### src/rtl/aes_gcm_pkg.sv
// Shared types, constants and the block padding helper for the AES-GCM front end.
// Latency: n/a (types and a combinational function only).
// Backpressure: n/a.
package aes_gcm_pkg;

    localparam int BLOCK_BYTES = 16;

    // Byte 0 of a block sits in bits [0:7], so bit 0 is the leftmost bit.
    typedef logic [0:127] block_t;
    typedef logic [0:127] key_t;
    typedef logic [0:95]  iv_t;

    typedef enum logic [1:0] {
        IDLE,
        AAD,
        PT,
        EMPTY
    } sched_state_t;

    // Zero every byte whose index is at or beyond valid_bytes; 16 keeps the whole block.
    function automatic block_t fn_pad_block(block_t blk, logic [4:0] valid_bytes);
        block_t r;
        r = blk;
        for (int i = 0; i < BLOCK_BYTES; i++) begin
            if (5'(i) >= valid_bytes) begin
                r[8*i +: 8] = 8'h00;
            end
        end
        return r;
    endfunction

endpackage

### src/rtl/aes_gcm_instance_scheduler_if.sv
// Header, data and stage-1 beat signals of the instance scheduler.
// Latency: n/a (wiring only).
// Backpressure: valid/ready on header and data channels; the beat side has no ready.
interface aes_gcm_instance_scheduler_if
    import aes_gcm_pkg::*;
#(
    parameter int LEN_W = 32
) ();

    logic               i_hdr_valid;
    logic               o_hdr_ready;
    key_t               i_hdr_key;
    iv_t                i_hdr_iv;
    logic [LEN_W-1:0]   i_hdr_aad_bytes;
    logic [LEN_W-1:0]   i_hdr_pt_bytes;

    logic               i_data_valid;
    logic               o_data_ready;
    block_t             i_data;

    logic               o_valid;
    key_t               o_cipher_key;
    iv_t                o_iv;
    logic [127:0]       o_instance_size;
    block_t             o_aad;
    block_t             o_plain_text;
    logic               o_new_instance;
    logic               o_pt_instance;
    logic               o_busy;

    // Upstream source side (header/data producer, observer of the beats).
    modport master (
        output i_hdr_valid, i_hdr_key, i_hdr_iv, i_hdr_aad_bytes, i_hdr_pt_bytes,
        output i_data_valid, i_data,
        input  o_hdr_ready, o_data_ready,
        input  o_valid, o_cipher_key, o_iv, o_instance_size, o_aad, o_plain_text,
        input  o_new_instance, o_pt_instance, o_busy
    );

    // Scheduler side.
    modport slave (
        input  i_hdr_valid, i_hdr_key, i_hdr_iv, i_hdr_aad_bytes, i_hdr_pt_bytes,
        input  i_data_valid, i_data,
        output o_hdr_ready, o_data_ready,
        output o_valid, o_cipher_key, o_iv, o_instance_size, o_aad, o_plain_text,
        output o_new_instance, o_pt_instance, o_busy
    );

endinterface

### src/rtl/aes_gcm_seg_counter.sv
// Remaining-byte counter for one segment (AAD or PT); flags the last block and its valid bytes.
// Latency: outputs reflect the count held in the register; load/decrement take effect next cycle.
// Backpressure: none; decrements only on beats the parent accepts.
module aes_gcm_seg_counter
    import aes_gcm_pkg::*;
#(
    parameter int LEN_W = 32
) (
    input  logic             clk,
    input  logic             rst,
    input  logic             load,
    input  logic [LEN_W-1:0] load_val,
    input  logic             dec,
    output logic             is_last,
    output logic [4:0]       valid_bytes
);

    logic [LEN_W-1:0] rem_q;

    // A block with 16 or fewer bytes remaining closes the segment; exactly 16 still passes whole.
    always_comb begin
        is_last     = (rem_q <= LEN_W'(BLOCK_BYTES));
        valid_bytes = is_last ? rem_q[4:0] : 5'(BLOCK_BYTES);
    end

    // Load wins over decrement so the AAD->PT reload on the last AAD beat takes effect.
    always_ff @(posedge clk) begin
        if (rst) begin
            rem_q <= '0;
        end else if (load) begin
            rem_q <= load_val;
        end else if (dec) begin
            rem_q <= is_last ? '0 : rem_q - LEN_W'(BLOCK_BYTES);
        end
    end

endmodule

### src/rtl/aes_gcm_instance_scheduler.sv
// Turns one instance header plus a block stream into padded AAD then PT beats for stage 1.
// Latency: 1 cycle from data handshake to beat; EMPTY beat appears 2 cycles after header handshake.
// Backpressure: header ready only in IDLE, data ready only in AAD/PT; beats cannot be stalled.
module aes_gcm_instance_scheduler
    import aes_gcm_pkg::*;
#(
    parameter int LEN_W = 32
) (
    input  logic                          clk,
    input  logic                          rst,
    aes_gcm_instance_scheduler_if.slave   bus
);

    sched_state_t     state_q;
    sched_state_t     state_d;

    logic             hdr_hs;
    logic             data_hs;
    logic             beat;
    logic [LEN_W-1:0] pt_rem_q;
    logic             first_pending_q;

    logic             cnt_load;
    logic [LEN_W-1:0] cnt_load_val;
    logic             cnt_is_last;
    logic [4:0]       cnt_valid_bytes;
    block_t           padded;

    // Readiness follows the registered state and drops immediately while reset is held.
    assign bus.o_hdr_ready  = (state_q == IDLE) && !rst;
    assign bus.o_data_ready = ((state_q == AAD) || (state_q == PT)) && !rst;
    assign bus.o_busy       = (state_q != IDLE);

    assign hdr_hs  = bus.i_hdr_valid  && bus.o_hdr_ready;
    assign data_hs = bus.i_data_valid && bus.o_data_ready;
    assign beat    = data_hs || (state_q == EMPTY);
    assign padded  = fn_pad_block(bus.i_data, cnt_valid_bytes);

    aes_gcm_seg_counter #(
        .LEN_W (LEN_W)
    ) u_seg_counter (
        .clk         (clk),
        .rst         (rst),
        .load        (cnt_load),
        .load_val    (cnt_load_val),
        .dec         (data_hs),
        .is_last     (cnt_is_last),
        .valid_bytes (cnt_valid_bytes)
    );

    // Next-state decision and segment-counter (re)load control.
    always_comb begin
        state_d      = state_q;
        cnt_load     = 1'b0;
        cnt_load_val = '0;
        case (state_q)
            IDLE: begin
                if (hdr_hs) begin
                    cnt_load = 1'b1;
                    if (bus.i_hdr_aad_bytes != '0) begin
                        state_d      = AAD;
                        cnt_load_val = bus.i_hdr_aad_bytes;
                    end else if (bus.i_hdr_pt_bytes != '0) begin
                        state_d      = PT;
                        cnt_load_val = bus.i_hdr_pt_bytes;
                    end else begin
                        state_d = EMPTY;
                    end
                end
            end
            AAD: begin
                if (data_hs && cnt_is_last) begin
                    if (pt_rem_q != '0) begin
                        state_d      = PT;
                        cnt_load     = 1'b1;
                        cnt_load_val = pt_rem_q;
                    end else begin
                        state_d = IDLE;
                    end
                end
            end
            PT: begin
                if (data_hs && cnt_is_last) begin
                    state_d = IDLE;
                end
            end
            EMPTY: begin
                state_d = IDLE;
            end
            default: begin
                state_d = IDLE;
            end
        endcase
    end

    // State register.
    always_ff @(posedge clk) begin
        if (rst) begin
            state_q <= IDLE;
        end else begin
            state_q <= state_d;
        end
    end

    // Per-instance context: captured on the header handshake and held until the next one.
    always_ff @(posedge clk) begin
        if (rst) begin
            bus.o_cipher_key    <= '0;
            bus.o_iv            <= '0;
            bus.o_instance_size <= '0;
            pt_rem_q            <= '0;
            first_pending_q     <= 1'b0;
        end else if (hdr_hs) begin
            bus.o_cipher_key    <= bus.i_hdr_key;
            bus.o_iv            <= bus.i_hdr_iv;
            bus.o_instance_size <= {64'(bus.i_hdr_aad_bytes) << 3, 64'(bus.i_hdr_pt_bytes) << 3};
            pt_rem_q            <= bus.i_hdr_pt_bytes;
            first_pending_q     <= 1'b1;
        end else if (beat) begin
            first_pending_q     <= 1'b0;
        end
    end

    // Beat outputs: data fields are zero on every cycle that is not a beat of that segment.
    always_ff @(posedge clk) begin
        if (rst) begin
            bus.o_valid        <= 1'b0;
            bus.o_new_instance <= 1'b0;
            bus.o_pt_instance  <= 1'b0;
            bus.o_aad          <= '0;
            bus.o_plain_text   <= '0;
        end else begin
            bus.o_valid        <= beat;
            bus.o_new_instance <= beat && first_pending_q;
            bus.o_pt_instance  <= data_hs && (state_q == PT);
            bus.o_aad          <= (data_hs && (state_q == AAD)) ? padded : '0;
            bus.o_plain_text   <= (data_hs && (state_q == PT))  ? padded : '0;
        end
    end

endmodule
### src/flat_wrapper.sv
// flat-port wrapper written by rule: the top's interface ports become plain ports
module aes_gcm_instance_scheduler_flat import aes_gcm_pkg::*;
#(
    parameter int LEN_W = 32
)
  (clk, rst, bus_i_hdr_valid, bus_i_hdr_key, bus_i_hdr_iv, bus_i_hdr_aad_bytes, bus_i_hdr_pt_bytes, bus_i_data_valid, bus_i_data, bus_o_hdr_ready, bus_o_data_ready, bus_o_valid, bus_o_cipher_key, bus_o_iv, bus_o_instance_size, bus_o_aad, bus_o_plain_text, bus_o_new_instance, bus_o_pt_instance, bus_o_busy);
  aes_gcm_instance_scheduler_if #(.LEN_W(LEN_W)) bus_i ();
  input  logic clk;
  input  logic rst;
  input wire logic [$bits(bus_i.i_hdr_valid)-1:0] bus_i_hdr_valid;
  input wire logic [$bits(bus_i.i_hdr_key)-1:0] bus_i_hdr_key;
  input wire logic [$bits(bus_i.i_hdr_iv)-1:0] bus_i_hdr_iv;
  input wire logic [$bits(bus_i.i_hdr_aad_bytes)-1:0] bus_i_hdr_aad_bytes;
  input wire logic [$bits(bus_i.i_hdr_pt_bytes)-1:0] bus_i_hdr_pt_bytes;
  input wire logic [$bits(bus_i.i_data_valid)-1:0] bus_i_data_valid;
  input wire logic [$bits(bus_i.i_data)-1:0] bus_i_data;
  output wire logic [$bits(bus_i.o_hdr_ready)-1:0] bus_o_hdr_ready;
  output wire logic [$bits(bus_i.o_data_ready)-1:0] bus_o_data_ready;
  output wire logic [$bits(bus_i.o_valid)-1:0] bus_o_valid;
  output wire logic [$bits(bus_i.o_cipher_key)-1:0] bus_o_cipher_key;
  output wire logic [$bits(bus_i.o_iv)-1:0] bus_o_iv;
  output wire logic [$bits(bus_i.o_instance_size)-1:0] bus_o_instance_size;
  output wire logic [$bits(bus_i.o_aad)-1:0] bus_o_aad;
  output wire logic [$bits(bus_i.o_plain_text)-1:0] bus_o_plain_text;
  output wire logic [$bits(bus_i.o_new_instance)-1:0] bus_o_new_instance;
  output wire logic [$bits(bus_i.o_pt_instance)-1:0] bus_o_pt_instance;
  output wire logic [$bits(bus_i.o_busy)-1:0] bus_o_busy;
  assign bus_i.i_hdr_valid = bus_i_hdr_valid;
  assign bus_i.i_hdr_key = bus_i_hdr_key;
  assign bus_i.i_hdr_iv = bus_i_hdr_iv;
  assign bus_i.i_hdr_aad_bytes = bus_i_hdr_aad_bytes;
  assign bus_i.i_hdr_pt_bytes = bus_i_hdr_pt_bytes;
  assign bus_i.i_data_valid = bus_i_data_valid;
  assign bus_i.i_data = bus_i_data;
  assign bus_o_hdr_ready = bus_i.o_hdr_ready;
  assign bus_o_data_ready = bus_i.o_data_ready;
  assign bus_o_valid = bus_i.o_valid;
  assign bus_o_cipher_key = bus_i.o_cipher_key;
  assign bus_o_iv = bus_i.o_iv;
  assign bus_o_instance_size = bus_i.o_instance_size;
  assign bus_o_aad = bus_i.o_aad;
  assign bus_o_plain_text = bus_i.o_plain_text;
  assign bus_o_new_instance = bus_i.o_new_instance;
  assign bus_o_pt_instance = bus_i.o_pt_instance;
  assign bus_o_busy = bus_i.o_busy;
  aes_gcm_instance_scheduler #(.LEN_W(LEN_W)) u_core (.clk(clk), .rst(rst), .bus(bus_i));
endmodule
### config.mk
export PLATFORM = asap7
export DESIGN_NAME = aes_gcm_instance_scheduler_flat
export DESIGN_NICKNAME = d
export VERILOG_FILES = /design/src/rtl/aes_gcm_pkg.sv /design/src/rtl/aes_gcm_instance_scheduler_if.sv /design/src/rtl/aes_gcm_seg_counter.sv /design/src/rtl/aes_gcm_instance_scheduler.sv /design/src/flat_wrapper.sv
export SDC_FILE = /design/constraint.sdc
export NUM_CORES = 1
export LEC_CHECK = 0
export BUFFER_PORTS_ARGS = -buffer_cell BUFx2_ASAP7_75t_R
export CAP_MARGIN = 20
export CORE_AREA = 1.2 1.2 33.8 34
export CORNER = TC
export DETAILED_ROUTE_END_ITERATION = 16
export DIE_AREA = 0 0 35 35.2
export SLEW_MARGIN = 25
export SYNTH_ARGS = -nofsm -noshare
export SYNTH_HDL_FRONTEND = slang
export SYNTH_SLANG_ARGS = --single-unit
### constraint.sdc
# times in ps, capacitances in fF
create_clock -name clk -period 301 [get_ports clk]
set_input_delay 15.05 -clock clk [delete_from_list [all_inputs] [get_ports clk]]
set_output_delay 15.05 -clock clk [all_outputs]
set_load 0.5 [all_outputs]
### asap7_excerpts/config.mk
# From asap7/config.mk (excerpt)
# A value set with ?= is a default, which the design's own settings replace.
export DONT_USE_CELLS          = *x1p*_ASAP7* *xp*_ASAP7*
export DONT_USE_CELLS          += SDF* ICG*
export PLACE_DENSITY ?= 0.60
export MIN_ROUTING_LAYER       ?= M2
export MIN_CLK_ROUTING_LAYER   ?= M4
export MAX_ROUTING_LAYER       ?= M7
### asap7_excerpts/tech.lef
# From asap7/lef/asap7_tech_1x_201209.lef (excerpt)
LAYER M1
  TYPE ROUTING ;
  DIRECTION VERTICAL ;
  PITCH 0.036 ;
  WIDTH 0.018 ;
END M1
LAYER M2
  TYPE ROUTING ;
  DIRECTION HORIZONTAL ;
  WIDTH 0.018 ;
  PITCH 0.045 0.036 ;
END M2
LAYER M3
  TYPE ROUTING ;
  DIRECTION VERTICAL ;
  PITCH 0.036 ;
  WIDTH 0.018 ;
END M3
LAYER M4
  TYPE ROUTING ;
  DIRECTION HORIZONTAL ;
  PITCH 0.048 ;
  WIDTH 0.024 ;
END M4
LAYER M5
  TYPE ROUTING ;
  DIRECTION VERTICAL ;
  PITCH 0.048 ;
  WIDTH 0.024 ;
END M5
LAYER M6
  TYPE ROUTING ;
  DIRECTION HORIZONTAL ;
  PITCH 0.064 ;
  WIDTH 0.032 ;
END M6
LAYER M7
  TYPE ROUTING ;
  DIRECTION VERTICAL ;
  PITCH 0.064 ;
  WIDTH 0.032 ;
  TYPE ROUTING ;
  DIRECTION VERTICAL ;
END M7
# From asap7/lef/asap7sc7p5t_28_R_1x_220121a.lef (excerpt)
SITE asap7sc7p5t
  CLASS CORE ;
  SIZE 0.054 BY 0.270 ;
END asap7sc7p5t
### asap7_excerpts/setRC.tcl
# From asap7/setRC.tcl (excerpt)
# Resistance in kohm and capacitance in fF, per um of wire. Final timing uses extracted values instead.
set_layer_rc -layer M2 -resistance 4.62311E-02 -capacitance 1.84542E-01
set_layer_rc -layer M3 -resistance 3.63251E-02 -capacitance 1.53955E-01
set_layer_rc -layer M4 -resistance 2.03083E-02 -capacitance 1.89434E-01
set_layer_rc -layer M5 -resistance 1.93005E-02 -capacitance 1.71593E-01
set_layer_rc -layer M6 -resistance 1.18619E-02 -capacitance 1.76146E-01
set_layer_rc -layer M7 -resistance 1.25311E-02 -capacitance 1.47030E-01
set_wire_rc -signal -resistance 3.23151E-02 -capacitance 1.73323E-01
set_wire_rc -clock -resistance 5.13971E-02 -capacitance 1.44549E-01
### asap7_excerpts/cells.lib
/* An excerpt, not the whole library; the values are those that the flow read. Cells: for some kinds
   of gate, the type with the most total area after synthesis (run 1). It also covers part of the
   worst setup path after layout (run 1). Delay tables are given for some arcs of that path, cut to
   the rows and columns near its slews and loads. Of an arc's conditions, only those that set its
   delay on the path are kept. All files have the units and conditions of the first. Everything else
   is left out. */
/* asap7/lib/NLDM/asap7sc7p5t_AO_RVT_TT_nldm_211120.lib.gz */
library (asap7sc7p5t_AO_RVT_TT_nldm_211120) {
  delay_model : table_lookup;
  capacitive_load_unit (1,ff);
  leakage_power_unit : "1pW";
  time_unit : "1ps";
  voltage_unit : "1V";
  nom_temperature : 25;
  nom_voltage : 0.7;
  operating_conditions (PVT_0P7V_25C) {
    process : 1;
    temperature : 25;
    voltage : 0.7;
  }
  lu_table_template (delay_template_7x7_x1) {
    variable_1 : input_net_transition;
    variable_2 : total_output_net_capacitance;
  }
  cell (AO21x1_ASAP7_75t_R) {
    area : 0.08748;
    leakage_power () {
      value : 121.333;
    }
    pin (Y) {
      direction : output;
      function : "(A1 * A2) + (B)";
      max_capacitance : 46.08;
      timing () {
        related_pin : "B";
        timing_sense : positive_unate;
        timing_type : combinational;
        when : "(!A1 * A2)";
        cell_fall (delay_template_7x7_x1) {
          index_1 ("5, 10, 20");
          index_2 ("0.72, 1.44");
          values ( \
            "20.81, 23.8612", \
            "22.0584, 25.1099", \
            "24.6174, 27.6486" \
          );
        }
      }
    }
    pin (A1) {
      direction : input;
      capacitance : 0.556025;
    }
    pin (A2) {
      direction : input;
      capacitance : 0.57002;
    }
    pin (B) {
      direction : input;
      capacitance : 0.570737;
    }
  }
}
/* asap7/lib/NLDM/asap7sc7p5t_INVBUF_RVT_TT_nldm_220122.lib.gz */
library (asap7sc7p5t_INVBUF_RVT_TT_nldm_211120) {
  lu_table_template (delay_template_7x7_x1) {
    variable_1 : input_net_transition;
    variable_2 : total_output_net_capacitance;
  }
  cell (BUFx12f_ASAP7_75t_R) {
    area : 0.26244;
    pin (Y) {
      direction : output;
      function : "A";
      max_capacitance : 368.64;
      timing () {
        related_pin : "A";
        timing_sense : positive_unate;
        timing_type : combinational;
        cell_fall (delay_template_7x7_x1) {
          index_1 ("20, 40");
          index_2 ("11.52, 23.04");
          values ( \
            "23.9807, 27.9103", \
            "30.0249, 34.0631" \
          );
        }
      }
    }
    pin (A) {
      direction : input;
      capacitance : 2.34288;
    }
  }
  cell (BUFx2_ASAP7_75t_R) {
    area : 0.0729;
    leakage_power () {
      value : 136.426;
    }
    pin (Y) {
      direction : output;
      function : "A";
      max_capacitance : 92.16;
    }
    pin (A) {
      direction : input;
      capacitance : 0.534279;
    }
  }
  cell (BUFx3_ASAP7_75t_R) {
    area : 0.08748;
    pin (Y) {
      direction : output;
      function : "A";
      max_capacitance : 92.16;
      timing () {
        related_pin : "A";
        timing_sense : positive_unate;
        timing_type : combinational;
        cell_rise (delay_template_7x7_x1) {
          index_1 ("10, 20, 40");
          index_2 ("1.44, 2.88");
          values ( \
            "17.108, 19.5031", \
            "20.3993, 22.7706", \
            "25.6271, 28.069" \
          );
        }
      }
    }
    pin (A) {
      direction : input;
      capacitance : 0.62959;
    }
  }
  cell (INVx1_ASAP7_75t_R) {
    area : 0.04374;
    leakage_power () {
      value : 51.1588;
    }
    pin (Y) {
      direction : output;
      function : "!A";
      max_capacitance : 46.08;
    }
    pin (A) {
      direction : input;
      capacitance : 0.619928;
    }
  }
}
/* asap7/lib/NLDM/asap7sc7p5t_SEQ_RVT_TT_nldm_220123.lib */
library (asap7sc7p5t_SEQ_RVT_TT_nldm_220123) {
  lu_table_template (delay_template_7x7) {
    variable_1 : input_net_transition;
    variable_2 : total_output_net_capacitance;
  }
  cell (DFFHQNx1_ASAP7_75t_R) {
    area : 0.2916;
    leakage_power () {
      value : 229.737;
    }
    pin (QN) {
      direction : output;
      function : "IQN";
      max_capacitance : 46.08;
      timing () {
        related_pin : "CLK";
        timing_sense : non_unate;
        timing_type : rising_edge;
        cell_rise (delay_template_7x7) {
          index_1 ("5, 10, 20");
          index_2 ("1.44, 2.88");
          values ( \
            "51.7585, 59.6949", \
            "53.4897, 61.4278", \
            "56.7494, 64.6866" \
          );
        }
      }
    }
    pin (CLK) {
      direction : input;
      capacitance : 0.474736;
    }
    pin (D) {
      direction : input;
      capacitance : 0.558822;
    }
    ff (IQN,IQNN) {
      clocked_on : "CLK";
      next_state : "!D";
    }
  }
}
/* asap7/lib/NLDM/asap7sc7p5t_SIMPLE_RVT_TT_nldm_211120.lib.gz */
library (asap7sc7p5t_SIMPLE_RVT_TT_nldm_211120) {
  lu_table_template (delay_template_7x7_x1) {
    variable_1 : input_net_transition;
    variable_2 : total_output_net_capacitance;
  }
  cell (AND3x1_ASAP7_75t_R) {
    area : 0.08748;
    leakage_power () {
      value : 100.76;
    }
    pin (Y) {
      direction : output;
      function : "(A * B * C)";
      max_capacitance : 46.08;
      timing () {
        related_pin : "C";
        timing_sense : positive_unate;
        timing_type : combinational;
        cell_fall (delay_template_7x7_x1) {
          index_1 ("160, 320");
          index_2 ("0.72, 1.44");
          values ( \
            "43.6568, 46.8735", \
            "57.1916, 60.8755" \
          );
        }
      }
    }
    pin (A) {
      direction : input;
      capacitance : 0.589755;
    }
    pin (B) {
      direction : input;
      capacitance : 0.553015;
    }
    pin (C) {
      direction : input;
      capacitance : 0.55229;
    }
  }
  cell (NAND2x1_ASAP7_75t_R) {
    area : 0.08748;
    pin (Y) {
      direction : output;
      function : "(!A) + (!B)";
      max_capacitance : 46.08;
      timing () {
        related_pin : "A";
        timing_sense : negative_unate;
        timing_type : combinational;
        cell_fall (delay_template_7x7_x1) {
          index_1 ("5, 10");
          index_2 ("0.72, 1.44");
          values ( \
            "7.47976, 9.5856", \
            "8.81233, 10.9406" \
          );
        }
      }
    }
    pin (A) {
      direction : input;
      capacitance : 0.990183;
    }
    pin (B) {
      direction : input;
      capacitance : 0.990331;
    }
  }
  cell (OR3x2_ASAP7_75t_R) {
    area : 0.10206;
    pin (Y) {
      direction : output;
      function : "(A) + (B) + (C)";
      max_capacitance : 92.16;
      timing () {
        related_pin : "A";
        timing_sense : positive_unate;
        timing_type : combinational;
        cell_fall (delay_template_7x7_x1) {
          index_1 ("5, 10, 20");
          index_2 ("5.76, 11.52");
          values ( \
            "43.4766, 54.4898", \
            "44.5326, 55.5677", \
            "47.1283, 58.1856" \
          );
        }
      }
    }
    pin (A) {
      direction : input;
      capacitance : 0.59146;
    }
    pin (B) {
      direction : input;
      capacitance : 0.551112;
    }
    pin (C) {
      direction : input;
      capacitance : 0.58047;
    }
  }
}
# After elaboration in Yosys (flattened, before gate mapping)
# Index checks and enable logic that the tools add are counted.
[word_totals]
reg_bits = 614
elab_cells = 98
input_bits = 420
[op_classes]
mux = 39
addsub = 1
n_eq_ne = 6
n_reduce_logical = 21
magnitude_cmp = 17
bitwise_logic = 2
[ops]
columns = ["cell", "count"]
rows = [
  ["two-way mux 32 bit", 8],
  ["two-way mux 8 bit", 16],
  ["nonzero test 32 bit", 3],
  ["case mux 32 bit (2 select lines)", 1],
  [">= comparator 4 x 5 -> 1 bit (first input constant)", 8],
  ["less-or-equal comparator 32 x 5 -> 1 bit (second input constant)", 1],
  ["subtractor 32 x 5 -> 32 bit (second input constant)", 1],
  [">= comparator 3 x 5 -> 1 bit (first input constant)", 4],
  [">= comparator 1 x 5 -> 1 bit (first input constant)", 2],
  [">= comparator 2 x 5 -> 1 bit (first input constant)", 2],
  ["two-way mux 2 bit", 5],
  ["logical AND 1 bit", 8],
  ["case mux 2 bit (4 select lines)", 1],
  ["two-way mux 1 bit", 6],
  ["nonzero test 2 bit", 3],
  ["two-way mux 5 bit", 1],
  ["equality test 2 bit (second input constant)", 2],
  ["!= test 2 x 1 -> 1 bit (second input constant)", 2],
  ["OR reduction 2 bit", 2],
  ["AND reduction 3 bit", 1],
  ["equality test 2 x 1 -> 1 bit (second input constant)", 1],
  ["zero test 2 bit", 1],
  ["logical OR 1 bit", 2],
  ["!= test 2 bit (second input constant)", 1],
  ["3 further kinds", 4],
]

# Depth between registers and ports, before layout
# Gate-level depths: netlist (run 1).
[depth]
word_depth = 8
ltp_mapped = 11

# By module
# Synthesis (run 1) repeated with hierarchy kept, for this count alone.
[unflattened]
hier_cells = 2517
hier_area_um2 = 325.732
[modules_own_cells]
columns = ["mod", "instances", "cells_per_inst", "area_each_um2", "seq_area_each_um2"]
rows = [
  ["aes_gcm_instance_scheduler", 1, 2258, 292.591, 160.380],
  ["aes_gcm_seg_counter", 1, 259, 33.140, 9.331],
]

# Worst setup path after synthesis (run 1)
# No wires, ideal clock.
[synth_path]
path_type = "register to register"
start = "register u_core.u_seg_counter.rem_q[8]"
end = "register u_core.u_seg_counter.rem_q[29]"
path_slack_ps = -30.7
setup_ps = 19.7
t_arrival_ps = 312.0
period_less_slack_ps = 331.7
path_stages_with_launch = 9
n_path_buf = 2
path_cell_list = "DFFHQNx1 -> AND4x1 -> AND4x2 -> NAND3x2 -> OR3x1 -> BUFx6f -> BUFx12f -> NOR2x2 -> OA31x2"
[synth_between]
elab_chain_cells = 5
[synth_lines]
columns = ["element", "line_no", "text"]
rows = [
  ["from (decl)", "aes_gcm_seg_counter.sv:18", "logic [LEN_W-1:0] rem_q;"],
  ["from (signal assigned)", "aes_gcm_seg_counter.sv:31", "rem_q <= load_val;"],
  ["from (signal assigned)", "aes_gcm_seg_counter.sv:33", "rem_q <= is_last ? '0 : rem_q - LEN_W'(BLOCK_BYTES);"],
  ["less-or-equal comparator 32 x 5 -> 1 bit", "aes_gcm_seg_counter.sv:22", "is_last = (rem_q <= LEN_W'(BLOCK_BYTES));"],
  ["logical AND 1 bit", "aes_gcm_instance_scheduler.sv:72", "if (data_hs && cnt_is_last) begin"],
  ["two-way mux 32 bit or two-way mux 1 bit (tied branches)", "aes_gcm_instance_scheduler.sv:72", ""],
  ["case mux 32 bit (2 select lines) or case mux 1 bit (2 select lines) (tied branches)", "aes_gcm_instance_scheduler.sv:56", "case (state_q)"],
  ["two-way mux 32 bit or nonzero test 2 bit (tied branches)", "n/a", ""],
]
# Parallel ways exist; a longest one is shown, timed or not. The select of a mux whose other input is x is not followed.
# A chain may end at the register's enable or synchronous reset.

# Worst setup path in the final report (run 1)
[layout_path]
start = "register u_core.state_q[1]"
end = "register u_core.bus.o_iv[60] (netlist name)"
[layout_between]
elab_chain_cells = 3
[layout_lines]
columns = ["element", "line_no", "text"]
rows = [
  ["from (decl)", "aes_gcm_instance_scheduler.sv:14", "sched_state_t state_q;"],
  ["from (signal assigned)", "aes_gcm_instance_scheduler.sv:101", "state_q <= state_d;"],
  ["zero test 2 bit", "aes_gcm_instance_scheduler.sv:30", "assign bus.o_hdr_ready = (state_q == IDLE) && !rst;"],
  ["logical AND 1 bit", "aes_gcm_instance_scheduler.sv:30", ""],
  ["logical AND 1 bit", "aes_gcm_instance_scheduler.sv:34", "assign hdr_hs = bus.i_hdr_valid && bus.o_hdr_ready;"],
]
# Every way passes these cells.

# Use of the excerpt's cells after synthesis (run 1)
[synth_cell_usage]
columns = ["cell", "count", "total_area_um2"]
rows = [
  ["DFFHQNx1", 582, 169.711],
  ["AND3x1", 370, 32.368],
  ["INVx1", 574, 25.107],
  ["AO21x1", 241, 21.083],
  ["BUFx2", 204, 14.872],
  ["NAND2x1", 66, 5.774],
  ["BUFx3", 10, 0.875],
  ["BUFx12f", 2, 0.525],
  ["other types (35)", 509, 61.163],
  ["all cells", 2558, 331.476],
]

# Cell delays on the worst setup path of the routed design (run 1)
# With extracted wires. A load is pins plus wire; the timer also models wire resistance, so a delay can differ from the table's value at that load.
[layout_path_start]
path_type = "register to register"
launch_clock_arrival_ps = 94.7
[layout_arcs]
columns = ["cell", "arc", "edge_in_out", "wire_delay_in_ps", "in_slew_ps", "fanout", "load_fF", "cell_delay_ps", "t_out_ps"]
rows = [
  ["DFFHQNx1", "CLK->QN", "rise->rise", 0.0, 17.3, 3, 2.12, 59.5, 154.3],
  ["BUFx3", "A->Y", "rise->rise", 0.1, 31.0, 1, 1.04, 22.6, 177.0],
  ["NAND2x1", "A->Y", "rise->fall", 0.1, 8.3, 2, 1.37, 10.2, 187.3],
  ["OR3x2", "A->Y", "fall->fall", 0.1, 19.2, 5, 6.17, 47.2, 234.7],
  ["BUFx12f", "A->Y", "fall->fall", 1.1, 32.1, 7, 13.73, 26.5, 262.3],
  ["BUFx24", "A->Y", "fall->fall", 5.1, 22.1, 85, 64.40, 31.9, 299.4],
  ["AND3x1", "C->Y", "fall->fall", 56.4, 177.6, 1, 0.78, 45.4, 401.2],
  ["AO21x1", "B->Y", "fall->fall", 0.1, 12.7, 1, 1.34, 25.3, 426.5],
]
[layout_capture]
t_arrival_ps = 426.8
required_time_ps = 388.7
path_slack_ps = -38.1

==> results of run 1 <==
[worst paths after layout]
kind	from	endpoint	slack (ps)	depth (start not counted)
hold reg to reg	u_core.first_pending_q$_SDFFE_PP0P_	u_core.bus.o_new_instance$_SDFF_PP0_	53	2
setup reg to reg	u_core.state_q[1]$_SDFFE_PP0P_	u_core.bus.o_iv[60]$_SDFFE_PP0P_	-38	7
setup / recovery	u_core.state_q[1]$_SDFFE_PP0P_	u_core.bus.o_iv[60]$_SDFFE_PP0P_	-38	7
hold / removal	bus_i_hdr_aad_bytes[3]	u_core.bus.o_instance_size[70]$_SDFFE_PP0P_	-5	4
[cell usage in the layout (no fill, tap or decap), types with 8 or more instances in the layout]
cell,instances
AO221x1,19
INVx1,571
OA21x2,20
OR4x1,22
BUFx10,10
NOR2x1,24
XNOR2x2,9
BUFx6f,48
TIELOx1,64
OR2x2,15
AND2x2,76
OA31x2,21
AO21x1,239
OA211x2,70
NAND2x1,65
BUFx2,2706
BUFx3,166
BUFx4f,8
AND2x4,51
DFFHQNx1,582
AOI21x1,29
BUFx16f,30
AND4x2,12
AND4x1,35
AND3x1,366
NOR2x2,27
[cells by family after synthesis]
| logic type | after synthesis |
|---|---|
| fa+ha+maj | 1 |
| flops | 582 |
| xor+xnor | 13 |
| compound gates | 424 |
| buf+inv | 801 |
| simple gates | 736 |
| other cells | 1 |
[per-layer routing]
| metal | GRT usage (%) | share of wire, % | wire length [µm] | vias up |
|---|---|---|---|---|
| M3 | 23.07 | 48 | 7073 | 3917 |
| M1 | - | - | - | 13597 |
| M4 | 6.093 | 16 | 2333 | 808 |
| M6 | 0 | 0.0068 | 1 | 2 |
| M5 | 3.925 | 6.6 | 967 | 6 |
| M2 | 23.21 | 29 | 4312 | 18789 |
| M7 | 0 | 0.027 | 4 | - |
[final cells by class]
| class | instances | area [µm²] | share of cell area [%] |
|---|---|---|---|
| well taps | 301 | 8.777 | 1.555 |
| tie cells | 64 | 2.799 | 0.4961 |
| multi-input cells | 1176 | 121.2 | 21.49 |
| clock inverters | 7 | 1.691 | 0.2997 |
| clock buffers | 52 | 13.97 | 2.475 |
| inverters | 574 | 25.18 | 4.462 |
| repair buffers | 2929 | 220.9 | 39.15 |
| flip-flops and latches | 582 | 169.7 | 30.07 |
[state kept, by name, summed over array words and instances (netlist names)]
register / count
u_core.bus.o_plain_text: 128
u_core.first_pending_q: 1
u_core.bus.o_cipher_key: 128
u_core.u_seg_counter.rem_q: 32
u_core.bus.o_valid: 1
u_core.bus.o_aad: 128
u_core.bus.o_instance_size: 33
u_core.bus.o_pt_instance: 1
u_core.pt_rem_q: 31
u_core.state_q: 2
u_core.bus.o_iv: 96
u_core.bus.o_new_instance: 1
[repair_timing]
action                                  4_1_cts  5_1_grt
hold buffers                                785      948
endpoints found under the setup margin      169      420
gates cloned                                  2        7
pin swaps                                    32       77
resized for setup                            22       46
hold endpoints to repair                    581      413
setup buffers                                12       32
[stage by stage]
step | area, µm² | utilization [%] | power, mW | hold WS [ps]
finish | 564.3 | 53.58 | 5.628 | -4.510
CTS | 490.2 | 46.54 | 5.348 | -66.52
global route | 564.3 | 53.58 | 5.727 | -11.83
global placement | 415.2 | 39.42 | 3.376 | 35.21
detailed placement | 415.2 | 39.42 | 3.375 | 35.48
floorplan | 335.6 | - | 3.035 | 16.90
[power by group through the flow]
stage	registers (mW)	clock network [mW]	logic (mW)
after global placement	2.56	0	0.820
after floorplan	2.56	0	0.472
after detailed placement	2.56	0	0.819
after global routing	2.48	1.92	1.32
final	2.48	1.86	1.28
after CTS	2.48	1.86	1.01
[critical path: stages, from the launching register on]
cell	delay [ps]
DFFHQNx1	60
BUFx3	23
NAND2x1	10
OR3x2	47
BUFx12f	27
BUFx24	32
AND3x1	45
AO21x1	25
==> impl_metrics.json, run 1 <==
{
  "status": "finished with violations",
  "violations": "hold timing, setup timing",
  "setup.worst_path.start_class": "flip-flop",
  "fmax_ghz": 2.949,
  "synthMostInstantiatedCell": "DFFHQNx1",
  "ys_top_cells_by_count": "DFFHQNx1 (582), INVx1 (574), AND3x1 (370), AO21x1 (241), BUFx2 (204)",
  "ant_nets": 0,
  "route.detailed.drc": 0,
  "synth_comb_area_leader": "simple AND/OR/NAND/NOR gates",
  "num_rows": 120,
  "portBuffers": 969,
  "worstPathArrival_ps": 427,
  "synth-xor-area-share_pct": 0.6290,
  "grt_pass1_wl_um": 17370,
  "syn_inst": 2558,
  "root_buffer": "BUFx8",
  "diodes": 0,
  "async_flop_share_pct": 0,
  "combPwrFrac_pct": 22.8,
  "drv_slew": 0,
  "synth_compound_area_share_pct": 13.86,
  "wl_per_cell_um": 2.585,
  "clkTransAtPathRegs_ps": 17,
  "cts_num_sinks": 582,
  "ioPinCount": 1034,
  "grtUsageTotal_pct": 11.48,
  "synth_adder_area_share_pct": 0.03959,
  "cts_inserted_buffers": 34,
  "min_period_ps": 339.1,
  "synth-seq-cells": 582,
  "yosysTopAreaCellShare_pct": 51.20,
  "power_per_cell_area_mw_per_mm2": 9973,
  "final-setup-viol-count": 227,
  "p_switching_mw": 1.464,
  "finalSetupTns_ps": -2387,
  "clock_skew_ps": 9.803,
  "slew_headroom_pct": 41.89,
  "areaGrowthSynthToFinish_pct": 70.24,
  "die_x_um": 35,
  "core_mm2": 0.001053,
  "yosysWarnings": 1,
  "crit_path_max_fanout": 85,
  "first_global_vias": 28074,
  "syn_avg_cell_area_um2": 0.1296,
  "dr_total_vias": 37119,
  "routabilityCongestion": 0.5803,
  "ctsHtreeMaxLevel": 2,
  "pwr-share-seq_pct": 44.1,
  "drive_above_1_share_pct": 61.94,
  "hp-class": "in2reg",
  "synthesis.area_um2": 331.5,
  "clkLatencyLatePin_ps": 97,
  "worstMarginPinSlew_ps": 186.0,
  "drtIter0Drc": 831,
  "drv_cap": 0,
  "routed_wl_um": 14690,
  "dp_cells": 3842,
  "fill_cells": 4307,
  "finalCritPeriodShare_pct": 112.7,
  "synth_top_cell_by_area": "DFFHQNx1",
  "worstPathRequired_ps": 389,
  "ir_worst_vdd_mv": 8.912,
  "worst_setup_path_end_kind": "flip-flop",
  "fin_ws_ps": -38.10,
  "dp_hpwl_um": 9477,
  "synth-simple-area-share_pct": 21.31,
  "final_cells": 5685,
  "synth_ff_type": "DFFHQNx1",
  "path_class": "reg2reg",
  "cts_buffer_depth": 3,
  "die_area_mm2": 0.001232,
  "synth_cell_types": 43,
  "nNetsFinal": 5781,
  "pwr-share-clk_pct": 33.1,
  "p_leak_nw": 558.3,
  "synthTopCellsByArea": "DFFHQNx1 (51%), AND3x1 (9.8%), INVx1 (7.6%)",
  "start_util_pct": 31.47,
  "ys_seq_area_share_pct": 51.20,
  "netSwitchingFraction_pct": 26.01,
  "internal_power_mw": 4.163,
  "die_h_um": 35.20,
  "rsz0062_at_grt": "true",
  "holdWs_ps": -4.510,
  "via_per_inst": 6.529,
  "grt-ovfl-total": 0,
  "grt_max_degree": 86,
  "firstDrtPassIters": 4,
  "dp_slack_ps": -14.41,
  "hold_viol": 5,
  "cts_tree": "done"
}
(Power assumes the default switching activity.)
==> run 2, diff against run 1 <==
--- a/config.mk
+++ b/config.mk
@@ -7,11 +7,13 @@
 export LEC_CHECK = 0
 export BUFFER_PORTS_ARGS = -buffer_cell BUFx2_ASAP7_75t_R
 export CAP_MARGIN = 20
-export CORE_AREA = 1.2 1.2 33.8 34
+export CORE_AREA = 1.2 1.2 34.4 34.6
 export CORNER = TC
 export DETAILED_ROUTE_END_ITERATION = 16
-export DIE_AREA = 0 0 35 35.2
+export DIE_AREA = 0 0 35.6 35.8
 export SLEW_MARGIN = 25
 export SYNTH_ARGS = -nofsm -noshare
 export SYNTH_HDL_FRONTEND = slang
+export SYNTH_HIERARCHICAL = 1
+export SYNTH_MINIMUM_KEEP_SIZE = 0
 export SYNTH_SLANG_ARGS = --single-unit
==> run 2 against run 1 <==
  * The run ends with setup timing unresolved
  * Critical path type unchanged
  * Worst hold slack improved by 11 ps
  * Cell area fell by 3.0%
  * Fmax fell by 5.7%
==> impl_metrics.json, run 2 <==
{
  "diodes": 0,
  "r2r-start": "u_core/pt_rem_q[29]$_SDFFE_PP0P_",
  "route.m3.wl_um": 6482,
  "ioPinCount": 1034,
  "syn_avg_cell_area_um2": 0.1294,
  "p_leak_nw": 551.4,
  "hp-class": "in2reg",
  "setup.worst_path.start_class": "flip-flop",
  "nNetsFinal": 5608,
  "portBuffers": 969,
  "netSwitchingFraction_pct": 26.94,
  "rsz0062_at_grt": "true",
  "ant_nets": 0,
  "slew_headroom_pct": 22.72,
  "routabilityCongestion": 0.5972,
  "synthTopCellsByArea": "DFFHQNx1 (52%), AND3x1 (9.6%), INVx1 (7.6%)",
  "fmax_ghz": 2.782,
  "wl_m2_um": 4397,
  "dp_slack_ps": -72.52,
  "internal_power_mw": 4.285,
  "pwr-share-seq_pct": 42.6,
  "p_switching_mw": 1.580,
  "synth_top_cell_by_area": "DFFHQNx1",
  "async_flop_share_pct": 0,
  "drv_slew": 0,
  "synth_adder_area_share_pct": 0.04028,
  "cts_num_sinks": 582,
  "ys_top_cells_by_count": "DFFHQNx1 (582), INVx1 (569), AND3x1 (356), AO21x2 (212), BUFx2 (185)",
  "start_util_pct": 29.58,
  "r2r-end": "u_core/u_seg_counter/rem_q[13]$_SDFFE_PP0P_",
  "ir_worst_vdd_mv": 5.806,
  "wl_per_cell_um": 2.498,
  "die_x_um": 35.60,
  "die_h_um": 35.80,
  "die_area_mm2": 0.001274,
  "combPwrFrac_pct": 26.7,
  "grtUsageTotal_pct": 10.83,
  "final-setup-viol-count": 329,
  "yosysTopAreaCellShare_pct": 52.10,
  "clkLatencyLatePin_ps": 95,
  "worst-path-buf-inv": 1,
  "mostFrequentLayoutCell": "BUFx2",
  "r2r_cells": 10,
  "core_mm2": 0.001101,
  "yosysWarnings": 34,
  "grt-ovfl-total": 0,
  "grt_pass1_wl_um": 17000,
  "pwr-share-clk_pct": 30.6,
  "min_period_ps": 359.4,
  "crit_path_cell_trace": "AND4x1 -> AND5x1 -> AND4x2 -> NOR2x2 -> OR2x6 -> BUFx3 -> OR3x1 -> OA21x2 -> OA211x2 -> AOI211x1",
  "status": "finished with violations",
  "route.detailed.drc": 0,
  "synth-xor-area-share_pct": 0.6893,
  "synth_ff_type": "DFFHQNx1",
  "crit_start": "u_core/pt_rem_q[29]$_SDFFE_PP0P_",
  "power_per_cell_area_mw_per_mm2": 10720,
  "cp.depth": 10,
  "ctsHtreeMaxLevel": 2,
  "grt_max_degree": 113,
  "worstPathRequired_ps": 380,
  "areaGrowthSynthToFinish_pct": 68.07,
  "final_cells": 5520,
  "num_rows": 123,
  "dr_total_vias": 35126,
  "synth_cell_types": 43,
  "routed_wl_um": 13790,
  "synthMostInstantiatedCell": "DFFHQNx1",
  "cts_inserted_buffers": 34,
  "drv_cap": 0,
  "r2r_slack_ps": -58,
  "ys_seq_area_share_pct": 52.10,
  "worstMarginPinSlew_ps": 247.3,
  "worst_setup_path_end_kind": "flip-flop",
  "firstDrtPassIters": 4,
  "path_class": "reg2reg",
  "drive_above_1_share_pct": 66.69,
  "m4WireLength_um": 2165,
  "worstPathArrival_ps": 439,
  "dp_hpwl_um": 8908,
  "max_stage_delay_ps": 56,
  "syn_inst": 2517,
  "drtIter0Drc": 882,
  "via_per_inst": 6.363,
  "fin_ws_ps": -58.41,
  "finalCritPeriodShare_pct": 119.4,
  "first_global_vias": 28054,
  "dp_cells": 3792,
  "synthesis.area_um2": 325.7,
  "crit_path_max_fanout": 6,
  "cts_buffer_depth": 3,
  "top_regs": "u_core/bus.o_aad x128, u_core/bus.o_cipher_key x128, u_core/bus.o_plain_text x128",
  "cts_tree": "done",
  "power.total_mw": 5.866,
  "cpMaxStageDelayCell": "DFFHQNx1",
  "clock_skew_ps": 7.016,
  "synth_comb_area_leader": "simple AND/OR/NAND/NOR gates",
  "synth_compound_area_share_pct": 14.74,
  "endpoint": "u_core/u_seg_counter/rem_q[13]$_SDFFE_PP0P_",
  "root_buffer": "BUFx8",
  "final_cell_mix": "BUFx2 (2,605), DFFHQNx1 (582), INVx1 (566), AND3x1 (355), AO21x2 (221)",
  "holdWs_ps": 6.342,
  "hold_viol": 0,
  "synth-simple-area-share_pct": 19.39,
  "violations": "setup timing",
  "critPathTopFamily": "simple AND/OR/NAND/NOR gates",
  "synth-seq-cells": 582,
  "clkTransAtPathRegs_ps": 20
}
run 2: changes by cell type in the layout (fill, tap and decap cells not counted), moves of 19 or more:
cell | previous run | this run
AND2x4 | 51 | 7
BUFx2 | 2706 | 2605
NOR2x2 | 27 | 3
NAND2x1 | 65 | 7
OR2x2 | 15 | 64
AND2x2 | 76 | 160
OA31x2 | 21 | 1
AO222x2 | 1 | 34
AOI21x1 | 29 | 2
AO21x2 | 3 | 221
AO221x1 | 19 | 0
BUFx3 | 166 | 127
AO21x1 | 239 | 27
run 2: routing by layer:
layer / vias to the layer above / share of wire, % / GRT usage (%)
M4: 595 / 16 / 7.753
M6: 4 / 0.087 / 0.01935
M5: 8 / 5.3 / 4.447
M1: 13219 / - / -
M3: 3388 / 47 / 20.26
M2: 17912 / 32 / 21.11
M7: - / 0 / 0
run 2: how the worst min path moves through the flow:
stage                     cells past startpoint                                         to               start
after CTS                                     2   u_core/bus.o_cipher_key[68]$_SDFFE_PP0P_   bus_i_hdr_key[68]
after floorplan                               1             u_core/state_q[0]$_SDFFE_PP0P_                 rst
after global routing                          6     u_core/bus.o_plain_text[75]$_SDFF_PP0_      bus_i_data[75]
after detailed placement                      2            u_core/bus.o_aad[47]$_SDFF_PP0_      bus_i_data[47]
after global placement                        2            u_core/bus.o_aad[47]$_SDFF_PP0_      bus_i_data[47]
final                                         6  u_core/bus.o_cipher_key[121]$_SDFFE_PP0P_  bus_i_hdr_key[121]
run 2: logic make-up (layout without fill, tap and decap cells):
group	after synthesis	in the layout
xor+xnor	14	14
simple gates	701	701
buf+inv	794	3422
fa+ha+maj	1	1
compound gates	424	428
other cells	1	64
flops	582	582
run 2: area by class of cell:
class / count / area (µm²)
Fill cell: 4450 / 553.7
Tie cell: 64 / 2.799
Clock buffer: 54 / 13.79
Timing Repair Buffer: 2792 / 211.7
Tap cell: 308 / 8.981
Inverter: 570 / 25.05
Sequential cell: 582 / 169.7
Multi-Input combinational cell: 1144 / 114.9
Clock inverter: 6 / 0.5540
run 2: repair_timing:
item,CTS,global route
setup buffers,9,12
setup endpoints to repair,275,394
hold endpoints to repair,581,359
hold buffers,775,859
gates cloned,7,7
resized for setup,41,21
pin swaps,102,60
run 2: tightest hold or removal path, cell delays in order:
cell	delay [ps]
BUFx2	15
BUFx2	17
BUFx2	17
BUFx2	17
BUFx2	17
AO21x1	20
run 2: power groups by stage:
stage,clock [mW],combinational (mW),sequential (mW)
final,1.80,1.57,2.50
after floorplan,0,0.747,2.57
after global placement,0,1.07,2.57
after detailed placement,0,1.07,2.57
after CTS,1.80,1.32,2.50
after global routing,1.87,1.63,2.50
run 2: metrics by stage:
step | setup TNS (ps) | area, µm² | util, %
2_1_floorplan | -20491 | 329.8 | -
3_3_place_gp | -12988 | 407.6 | 37.02
3_5_place_dp | -13549 | 407.6 | 37.02
4_1_cts | -11166 | 481.3 | 43.71
5_1_grt | -14878 | 547.5 | 49.72
6_report | -11456 | 547.5 | 49.72
==> run 3, diff against run 2 <==
==> constraint.sdc (replaced) <==
# times in ps, capacitances in fF
create_clock -name clk -period 301 [get_ports clk]
set_input_delay 15.05 -clock clk [delete_from_list [all_inputs] [get_ports clk]]
set_output_delay 15.05 -clock clk [all_outputs]
set_load 5 [all_outputs]
==> run 3 against run 2 <==
  * The flow still finishes with violations (setup timing)
  * Worst hold slack worse by 0.50 ps
  * Die area is the same
  * Global-route usage about the same
  * Critical path type unchanged
  * Non-clock buffer count decreased by 3
  * Combinational power grew 13%
  * Fmax is essentially flat
==> impl_metrics.json, run 3 (synthesis gave the netlist of run 2 again) <==
{
  "ctsHtreeMaxLevel": 2,
  "fmax_ghz": 2.780,
  "worst-path-buf-inv": 1,
  "grtUsageTotal_pct": 10.83,
  "cts_tree": "done",
  "crit_path_cell_trace": "AND4x1 -> AND5x1 -> AND4x2 -> NOR2x2 -> OR2x6 -> BUFx3 -> OR3x1 -> OA21x2 -> OA211x2 -> AOI211x1",
  "die_x_um": 35.60,
  "hp-class": "in2reg",
  "diodes": 0,
  "grt-ovfl-total": 0,
  "min_period_ps": 359.7,
  "max_stage_delay_ps": 56,
  "route.detailed.drc": 0,
  "fill_cells": 4437,
  "start_util_pct": 29.58,
  "clkLatencyLatePin_ps": 95,
  "cpMaxStageDelayCell": "DFFHQNx1",
  "dr.max_layer_used": "M7",
  "ioPinCount": 1034,
  "final-setup-viol-count": 327,
  "top_regs": "u_core/bus.o_aad x128, u_core/bus.o_cipher_key x128, u_core/bus.o_plain_text x128",
  "m4WireLength_um": 2151,
  "routabilityCongestion": 0.5972,
  "power_per_cell_area_mw_per_mm2": 11120,
  "worst_setup_path_end_kind": "flip-flop",
  "path_class": "reg2reg",
  "rsz0062_at_grt": "true",
  "ir_worst_vdd_mv": 5.907,
  "cts_buffer_depth": 3,
  "firstDrtPassIters": 4,
  "ant_nets": 0,
  "setup.worst_path.start_class": "flip-flop",
  "finalCritPeriodShare_pct": 119.5,
  "portBuffers": 969,
  "nNetsFinal": 5605,
  "num_rows": 123,
  "dp_slack_ps": -72.52,
  "die_h_um": 35.80,
  "areaGrowthSynthToFinish_pct": 67.98,
  "dpl-instance-area_um2": 407.6,
  "via_per_inst": 6.388,
  "core_mm2": 0.001101,
  "worstPathRequired_ps": 380,
  "crit_path_max_fanout": 6,
  "final_area_um2": 547.2,
  "status": "finished with violations",
  "hold_viol": 0,
  "root_buffer": "BUFx8",
  "first_global_vias": 28039,
  "drv_cap": 0,
  "p_leak_nw": 550.9,
  "drive_above_1_share_pct": 66.67,
  "die_area_mm2": 0.001274,
  "drv_slew": 0,
  "power.total_mw": 6.084,
  "final_cell_mix": "BUFx2 (2,606), DFFHQNx1 (582), INVx1 (566), AND3x1 (355), AO21x2 (221)",
  "worstMarginPinSlew_ps": 205.8,
  "dp_hpwl_um": 8908,
  "grt_pass1_wl_um": 17000,
  "violations": "setup timing",
  "route.m3.wl_um": 6463,
  "mostFrequentLayoutCell": "BUFx2",
  "cts_inserted_buffers": 34,
  "worstPathArrival_ps": 439,
  "grt_max_degree": 113,
  "clkTransAtPathRegs_ps": 17,
  "fin_ws_ps": -58.68,
  "slew_headroom_pct": 35.68,
  "wl_m2_um": 4417,
  "routed_wl_um": 13800,
  "critPathTopFamily": "simple AND/OR/NAND/NOR gates",
  "wl_per_cell_um": 2.502,
  "cts_num_sinks": 582,
  "dr_total_vias": 35245,
  "drtIter0Drc": 729,
  "clock_skew_ps": 7.367
}
run 3: routing by layer:
layer  up-vias  GRT usage, %
M5          12         4.447
M2       18018         21.11
M7           -             0
M3        3373         20.25
M1       13213             -
M6           6       0.01935
M4         623         7.753
run 3: final timing paths:
path	slack [ps]	end	cells past startpoint	start
max	-59	u_core/u_seg_counter/rem_q[13]$_SDFFE_PP0P_	10	u_core/pt_rem_q[29]$_SDFFE_PP0P_
min	6	u_core/bus.o_instance_size[69]$_SDFFE_PP0P_	5	bus_i_hdr_aad_bytes[2]
max reg2reg	-59	u_core/u_seg_counter/rem_q[13]$_SDFFE_PP0P_	10	u_core/pt_rem_q[29]$_SDFFE_PP0P_
min reg2reg	61	u_core/bus.o_new_instance$_SDFF_PP0_	2	u_core/first_pending_q$_SDFFE_PP0P_
run 3: power breakdown:
part           switching (mW)  leakage [nW]  internal (mW)  total, mW
sequential             0.0423           129           2.46       2.50
combinational           0.916           400          0.869       1.78
clock                   0.837          21.9          0.961       1.80
run 3: per-stage QoR:
step	util, %	setup TNS (ps)	cells	hold slack [ps]
after CTS	43.70	-11170	4642	-66.21
after global placement	37.02	-12988	3792	35.16
after detailed placement	37.02	-13549	3792	35.34
after global routing	49.69	-15241	5517	-1.581
final	49.69	-11150	5517	5.839
after floorplan	-	-20491	2580	9.759
run 3: worst reg2reg max path: cells and delay by family (launching register included):
family / cells / stage delay [ps]
AND/OR/NAND/NOR: 6 / 194
AO/OA/AOI/OAI: 3 / 69
flip-flops: 1 / 56
buffers and inverters: 1 / 25
run 3: what timing repair did:
action / CTS / global route
pin swaps: 101 / 59
setup buffers: 9 / 8
cloned: 7 / 7
hold buffers: 774 / 861
endpoints found under the hold margin: 581 / 359
resized for setup: 41 / 21
setup endpoints to repair: 275 / 393
run 3: area by class of cell:
type                       instances  area [µm²]  share of cell area, %
sequential                       582       169.7                  31.02
clock buffer                      54       13.79                  2.521
timing repair buffer            2789       211.4                  38.63
clock inverter                     6      0.5540                 0.1013
multi-input combinational       1144       114.9                  21.00
tie                               64       2.799                 0.5116
tap                              308       8.981                  1.641
inverter                         570       25.05                  4.578
